**src/rtl/mbe_seq_mul_ctrl.sv**
```systemverilog
// Iterative unsigned NBIT x NBIT multiplier, one radix-4 Booth digit per clock.
// Optional macro MBE_EARLY_TERM_EN: finish early once the remaining multiplier bits are all zero.
module mbe_seq_mul_ctrl #(
  parameter int unsigned NBIT = 11
) (
  input  logic              clk,
  input  logic              rst_n,
  input  logic              in_valid,
  output logic              in_ready,
  input  logic [NBIT-1:0]   a,
  input  logic [NBIT-1:0]   b,
  output logic              out_valid,
  input  logic              out_ready,
  output logic [2*NBIT-1:0] product,
  output logic              busy
);

  localparam int unsigned NDIG = NBIT / 2 + 1;
  localparam int unsigned BW   = 2 * NDIG + 1;
  localparam int unsigned AW   = 2 * NBIT + 3;
  localparam int unsigned PW   = 2 * NBIT;
  localparam int unsigned CW   = $clog2(NDIG + 1);

  typedef enum logic [1:0] {ST_IDLE, ST_CALC, ST_DONE} state_e;

  state_e          state_q, state_d;
  logic [NBIT-1:0] a_q, a_d;
  logic [BW-1:0]   b_q, b_d;
  logic [AW-1:0]   acc_q, acc_d;
  logic [CW-1:0]   digit_q, digit_d;
  logic [PW-1:0]   product_q, product_d;
  logic            out_valid_q, out_valid_d;
  logic            in_ready_q, in_ready_d;
  logic            busy_q, busy_d;

  logic [CW:0]     bit_idx;
  logic [2:0]      trip;
  logic [AW-1:0]   a_ext;
  logic [AW-1:0]   pp;
  logic [AW-1:0]   sum;
  logic            last_dig;
  logic            rest_zero;

  // Booth digit selection and two's-complement partial product
  always_comb begin
    bit_idx  = {digit_q, 1'b0};
    trip     = 3'(b_q >> bit_idx);
    a_ext    = AW'(a_q);
    last_dig = (digit_q == CW'(NDIG - 1));
    unique case (trip)
      3'b001, 3'b010: pp = a_ext;
      3'b011:         pp = a_ext << 1;
      3'b100:         pp = AW'(0) - (a_ext << 1);
      3'b101, 3'b110: pp = AW'(0) - a_ext;
      default:        pp = '0;
    endcase
    sum = acc_q + (pp << bit_idx);
`ifdef MBE_EARLY_TERM_EN
    // Bit 2*digit is the low bit of the current triplet, so it must be zero too
    rest_zero = ((b_q >> bit_idx) == '0);
`else
    rest_zero = 1'b0;
`endif
  end

  // Next-state and output logic
  always_comb begin
    state_d     = state_q;
    a_d         = a_q;
    b_d         = b_q;
    acc_d       = acc_q;
    digit_d     = digit_q;
    product_d   = product_q;
    out_valid_d = out_valid_q;
    in_ready_d  = in_ready_q;
    busy_d      = busy_q;
    unique case (state_q)
      ST_IDLE: begin
        if (in_valid) begin
          a_d        = a;
          b_d        = BW'({b, 1'b0});
          acc_d      = '0;
          digit_d    = '0;
          state_d    = ST_CALC;
          in_ready_d = 1'b0;
          busy_d     = 1'b1;
        end
      end
      ST_CALC: begin
        if (rest_zero) begin
          state_d     = ST_DONE;
          product_d   = acc_q[PW-1:0];
          out_valid_d = 1'b1;
        end else begin
          acc_d   = sum;
          digit_d = digit_q + CW'(1);
          if (last_dig) begin
            state_d     = ST_DONE;
            product_d   = sum[PW-1:0];
            out_valid_d = 1'b1;
          end
        end
      end
      ST_DONE: begin
        if (out_ready) begin
          state_d     = ST_IDLE;
          out_valid_d = 1'b0;
          in_ready_d  = 1'b1;
          busy_d      = 1'b0;
        end
      end
      default: begin
        state_d     = ST_IDLE;
        out_valid_d = 1'b0;
        in_ready_d  = 1'b1;
        busy_d      = 1'b0;
      end
    endcase
  end

  always_ff @(posedge clk or negedge rst_n) begin
    if (!rst_n) begin
      state_q     <= ST_IDLE;
      a_q         <= '0;
      b_q         <= '0;
      acc_q       <= '0;
      digit_q     <= '0;
      product_q   <= '0;
      out_valid_q <= 1'b0;
      in_ready_q  <= 1'b1;
      busy_q      <= 1'b0;
    end else begin
      state_q     <= state_d;
      a_q         <= a_d;
      b_q         <= b_d;
      acc_q       <= acc_d;
      digit_q     <= digit_d;
      product_q   <= product_d;
      out_valid_q <= out_valid_d;
      in_ready_q  <= in_ready_d;
      busy_q      <= busy_d;
    end
  end

  assign in_ready  = in_ready_q;
  assign out_valid = out_valid_q;
  assign product   = product_q;
  assign busy      = busy_q;

endmodule

```
**config.mk**
```make
export PLATFORM = asap7
export DESIGN_NAME = mbe_seq_mul_ctrl
export DESIGN_NICKNAME = d
export VERILOG_FILES = /design/src/rtl/mbe_seq_mul_ctrl.sv
export SDC_FILE = /design/constraint.sdc
export NUM_CORES = 1
export LEC_CHECK = 0
export ABC_AREA = 1
export BUFFER_PORTS_ARGS = -buffer_cell BUFx2_ASAP7_75t_R
export CAP_MARGIN = 10
export CORE_MARGIN = 3
export CORE_UTILIZATION = 67
export CORNER = TC
export DETAILED_ROUTE_END_ITERATION = 12
export GPL_ROUTABILITY_DRIVEN = 0
export PLACE_DENSITY = 0.86
export SLEW_MARGIN = 40
export SYNTH_ARGS = -nofsm -noshare
export SYNTH_HDL_FRONTEND = slang
export SYNTH_SLANG_ARGS = --single-unit
```
**constraint.sdc**
```tcl
# times in ps, capacitances in fF
create_clock -name clk -period 1310 [get_ports clk]
set_clock_uncertainty 20 [all_clocks]
set_input_delay 131 -clock clk [delete_from_list [all_inputs] [get_ports clk]]
set_output_delay 131 -clock clk [all_outputs]
set_load 2 [all_outputs]
```
* Word-level counts from Yosys, hierarchy flattened *
Cells that the tools add are included.

word-level totals
  flip-flop bits (word level) = 77
  latch bits = 0
  RAM bits = 0
  bits in read-only memories = 0
  input port bits = 26
  logic and storage cells = 56
  memories kept = 0

cells by class
  add/subtract/negate cells = 4
  multipliers = 0
  divide/modulo/power cells = 0
  $lt $le $gt $ge = 0
  equality and inequality tests = 12
  shift-type cells = 2
  muxes and demuxes = 17
  bitwise logic cells = 2
  reductions and logical operators = 10

operators by type and width
  cell                                                count
  one-hot mux 25 bit (4 select lines)                 1
  one-hot mux 25 bit (2 select lines)                 1
  adder 25 bit                                        1
  two-way mux 25 bit                                  1
  left shift 25 x 4 -> 25 bit                         1
  subtractor 1 x 12 -> 13 bit (first input constant)  1
  == test 3 bit (second input constant)               4
  right shift 12 x 4 -> 3 bit                         1
  subtractor 1 x 11 -> 12 bit (first input constant)  1
  one-hot mux 1 bit (3 select lines)                  3
  AND reduction 3 bit                                 3
  == test 3 x 2 -> 1 bit (second input constant)      2
  two-way mux 2 bit                                   3
  != test 2 bit (second input constant)               3
  one-hot mux 2 bit (3 select lines)                  1
  one-hot mux 3 bit (2 select lines)                  1
  AND reduction 2 bit                                 3
  two-way mux 1 bit                                   5
  OR reduction 2 bit                                  2
  adder 3 x 1 -> 3 bit (second input constant)        1
  == test 3 x 1 -> 1 bit (second input constant)      1
  two-way mux 3 bit                                   1
  == test 2 x 1 -> 1 bit (second input constant)      1
  == test 2 bit (second input constant)               1
  3 further kinds                                     4

* Depth between registers and ports, before layout *
  depth after elaboration = 7
  gate-level depth with buffers = 25
  depth with buffers taken out = 24

* Least setup slack after synthesis *
Ideal clock, no wire load.

  path kind = register -> register
  start = register digit_q[0]
  end = register acc_q[17]
  library setup time = 28.2 ps
  arrival = 572.0 ps
  required time = 1261.8 ps
  slack = 689.7 ps
  cell stages (with the launch flop) = 25
  buffers on the path = 2
  clock period less this slack = 620.3 ps
  path through = DFFASRHQNx1 > BUFx6f > INVx5 > BUFx12f > NOR2x1 > OAI21x1 > NAND2x1 > AOI21x1 > NOR2x2 > OAI21x1 > OAI21x1 > OAI21x1 > AOI21x1 > AND2x2 > FAx1 > INVx1 > NAND3x1 > AOI21x1 > NAND3x1 > NOR2x2 > INVx2 > AOI21x1 > OAI21x1 > NAND2x1 > OAI21x1

between the ends
  word-level cells in the longest chain between the ends = 7
  elaborated cells on any way between the ends = 13
  those cells by class = 1 x add/sub; 6 x eq/ne; 2 x shift; 2 x mux; 2 x reduce/logical

ends and longest elaborated chain
  what                                         line  RTL
  start, declared                              30    logic [CW-1:0] digit_q, digit_d;
  start signal, assigned                       137   digit_q <= digit_d;
  right shift 12 x 4 -> 3 bit                  47    trip = 3'(b_q >> bit_idx);
  == test 3 bit, or another cell as far along  50    unique case (trip)
  OR reduction 2 bit                           50
  one-hot mux 25 bit (4 select lines)          50
  left shift 25 x 4 -> 25 bit *                57    sum = acc_q + (pp << bit_idx);
  adder 25 bit *                               57
  one-hot mux 25 bit (2 select lines) *        77    unique case (state_q)
  end signal, assigned                         126   acc_q <= '0;
  end signal, assigned                         136   acc_q <= acc_d;
  end, declared                                29    logic [AW-1:0] acc_q, acc_d;

Every way passes the cells marked *; elsewhere a longest branch is shown, timed or not.
A chain may end at the register's enable or synchronous reset.

* Worst setup path after layout *
Ends and elaborated chain as after synthesis.

==> flow_metrics.py <==
metrics = {
    "logic_synthesis": {
        "synth.top_cell.area_share": 0.258,
        "synthTopCellsByArea": "DFFASRHQNx1 (26%), OAI21x1 (13%), AOI21x1 (12%)",
        "syn_inst": 900,
        "synth_top_cell_by_area": "DFFASRHQNx1",
        "synth_cell_type_count": 41,
        "synth_area_um2": 109,
        "avgSynthCellArea_um2": 0.121,
        "ys.flop_type": "DFFASRHQNx1",
        "yosysMostFrequentCell": "INVx1",
        "ys_seq_area_frac": 0.258,
        "yosys-top-cells-count": "INVx1 (143), OAI21x1 (125), AOI21x1 (112)",
        "async_flop_share": 1.00,
        "synth_seq_cells": 74,
        "yosys_warnings": 1,
    },
    "floorplanning": {
        "dieArea_um2": 351,
        "initial_core_util": 0.689,
        "rows": 46,
        "fp.dieH_um": 18.7,
        "dieWidth_um": 18.7,
        "ios": 51,
        "coreArea_um2": 158,
    },
    "sta": {
        "relSlewSlack": 0.483,
        "finalCritPeriodShare": 0.608,
        "maxClockFrequency_mhz": 1250,
        "rsz0062_at_grt": "no",
        "setup_violations": 0,
        "setup_slack_ps": 513,
        "hold_ws_ps": 45.0,
        "fin_crit_ps": 797,
        "hold_viol": 0,
        "worstMarginPinSlew_ps": 165,
        "slew_violations": 0,
        "finalSetupTns_ps": 0,
    },
    "finish": {
        "nets": 1037,
        "antenna_cells": 0,
        "postLayoutCellArea_um2": 118,
        "area.growth.synth_to_final_pct": 8.46,
        "drive_gt1_frac": 0.165,
    },
    "global_routing": {
        "grt_max_degree": 59,
        "overflow": 0,
        "grt_pass1_vias": 7139,
        "grt_pass1_wl_um": 3490,
        "gr-usage-all-layers": 0.0760,
    },
    "drt": {
        "drcViolationCount": 0,
        "drt_wl_total_um": 2150,
        "vias": 7741,
        "drt-pass1-iter-count": 5,
        "initialDrtViolationCount": 174,
        "ant_nets": 0,
        "vias_per_cell": 7.00,
        "wire_per_inst_um": 1.94,
    },
    "clock_network": {
        "hold_buffers": 0,
        "root_buffer": "BUFx4",
        "cts_setup_buffers": 0,
        "cts.sinks": 74,
        "cts_max_level": 3,
        "clock_latency_ps": 67,
        "clockBufferDepth": 2,
        "tritoncts": "done",
        "clkSlewWorstSetupHoldPaths_ps": 29,
        "cts_buffers": 9,
        "cts.repair.resized": 0,
    },
    "place": {
        "dp_hpwl_um": 1760,
        "pre_cts_ws_ps": 521,
        "numPortBuffers": 50,
        "place_area_um2": 115,
    },
    "setup_path": {
        "ff2ff_path_depth": 25,
        "r2r_setup_slack_ps": 513,
        "critPathKind": "flop to flop",
        "start_kind": "flop",
        "timing.rr.start": "digit_q[0]",
        "critPathMaxFanout": 33,
        "reg2reg_to": "acc_q[17]",
        "required_ps": 1336,
        "critPathArrivalTime_ps": 823,
        "end_kind": "flop",
    },
    "job": {
        "maxCapViolCount": 0,
    },
    "min_path": {
        "worstHoldStart": "acc_q[11]",
        "min_to": "acc_q[11]",
        "hp-class": "flop to flop",
        "whs_path_depth": 1,
    },
    "run_status": {
        "outcome": "finished, final reports clean",
    },
}
-- final cells by class --
type                            instances  area, µm²
Clock buffer                           10       1.09
Clock inverter                          6      0.816
Fill cell                             849       39.9
Inverter                              149       6.69
Multi-Input combinational cell        641       70.1
Sequential cell                        74       28.1
Tap cell                               92       2.68
Tie cell                               74       3.24
Timing Repair Buffer                   60       4.99
-- per-layer routing --
layer / vias to the layer above / track usage / wire, µm
M1: 3043 / - / -
M2: 4237 / 0.156 / 708
M3: 414 / 0.166 / 1130
M4: 47 / 0.0254 / 250
M5: 0 / 0.0182 / 54
M6: 0 / 0 / 0
M7: - / 0 / 0
-- sequential cells by signal (all words and copies together) (netlist names), 2 cells and up --
register and flops:
b_q 11, product 22, acc_q 22, a_q 11
state_q 2, digit_q 3
-- stage by stage --
stage / utilization / instances
6_report: 0.747 / 1106
5_1_grt: 0.747 / 1106
4_1_cts: 0.742 / 1102
3_5_place_dp: 0.730 / 1086
3_3_place_gp: 0.729 / 1086
2_1_floorplan: - / 973
-- cell usage in the layout, fill, tap and decap left out, drive strengths merged, types with 10 or more instances in the layout --
master and instances:
INV 154, OAI21 125, NOR2 114, AOI21 112, NAND2 104, DFFASRHQN 74, TIEHI 74, BUF 70
AO21 50, XOR2 39, NAND3 20, AND2 17, OA21 12, AND3 10
-- worst max path at each step --
stage	to	from
2_1_floorplan	acc_q[17]	digit_q[0]
3_3_place_gp	product[21]	digit_q[0]
4_1_cts	product[17]	digit_q[0]
3_5_place_dp	product[21]	digit_q[0]
5_1_grt	product[20]	digit_q[0]
6_report	acc_q[17]	digit_q[0]
-- kinds of logic (layout without fill, tap and decap cells) --
kind of cell	Yosys count	count (layout)	share of synthesized area
AOI/OAI and AO/OA	318	318	0.330
and+or+nand+nor	279	279	0.251
buffers and inverters	184	225	0.0947
DFF	74	74	0.258
xor gates and xnor gates	41	41	0.0609
adders and majority gates	3	3	0.00497
other	1	74	0.000403
-- critical path, cell delays in order, from the launching register on --
cell         delay [ps]
DFFASRHQNx1          58
BUFx3                72
INVx5                61
NAND2x1              26
INVx1                14
OAI21x1              14
AOI21x1              32
INVx3                33
NAND2x1              19
AOI21x1              68
NAND2x1              28
NAND2x1              26
OAI21x1              18
AOI21x1              43
NAND2x2              22
INVx1                15
OAI21x1              21
NAND2x2              27
NOR2x2               22
NAND2x2              23
NOR2x2               22
INVx2                15
AOI21x1              13
OAI21x1              15
NAND2x1              15
OAI21x1              14
Power is left out: the tool's default activity adds up to more than one toggle a clock period on the data nets, which glitch-free logic cannot reach.
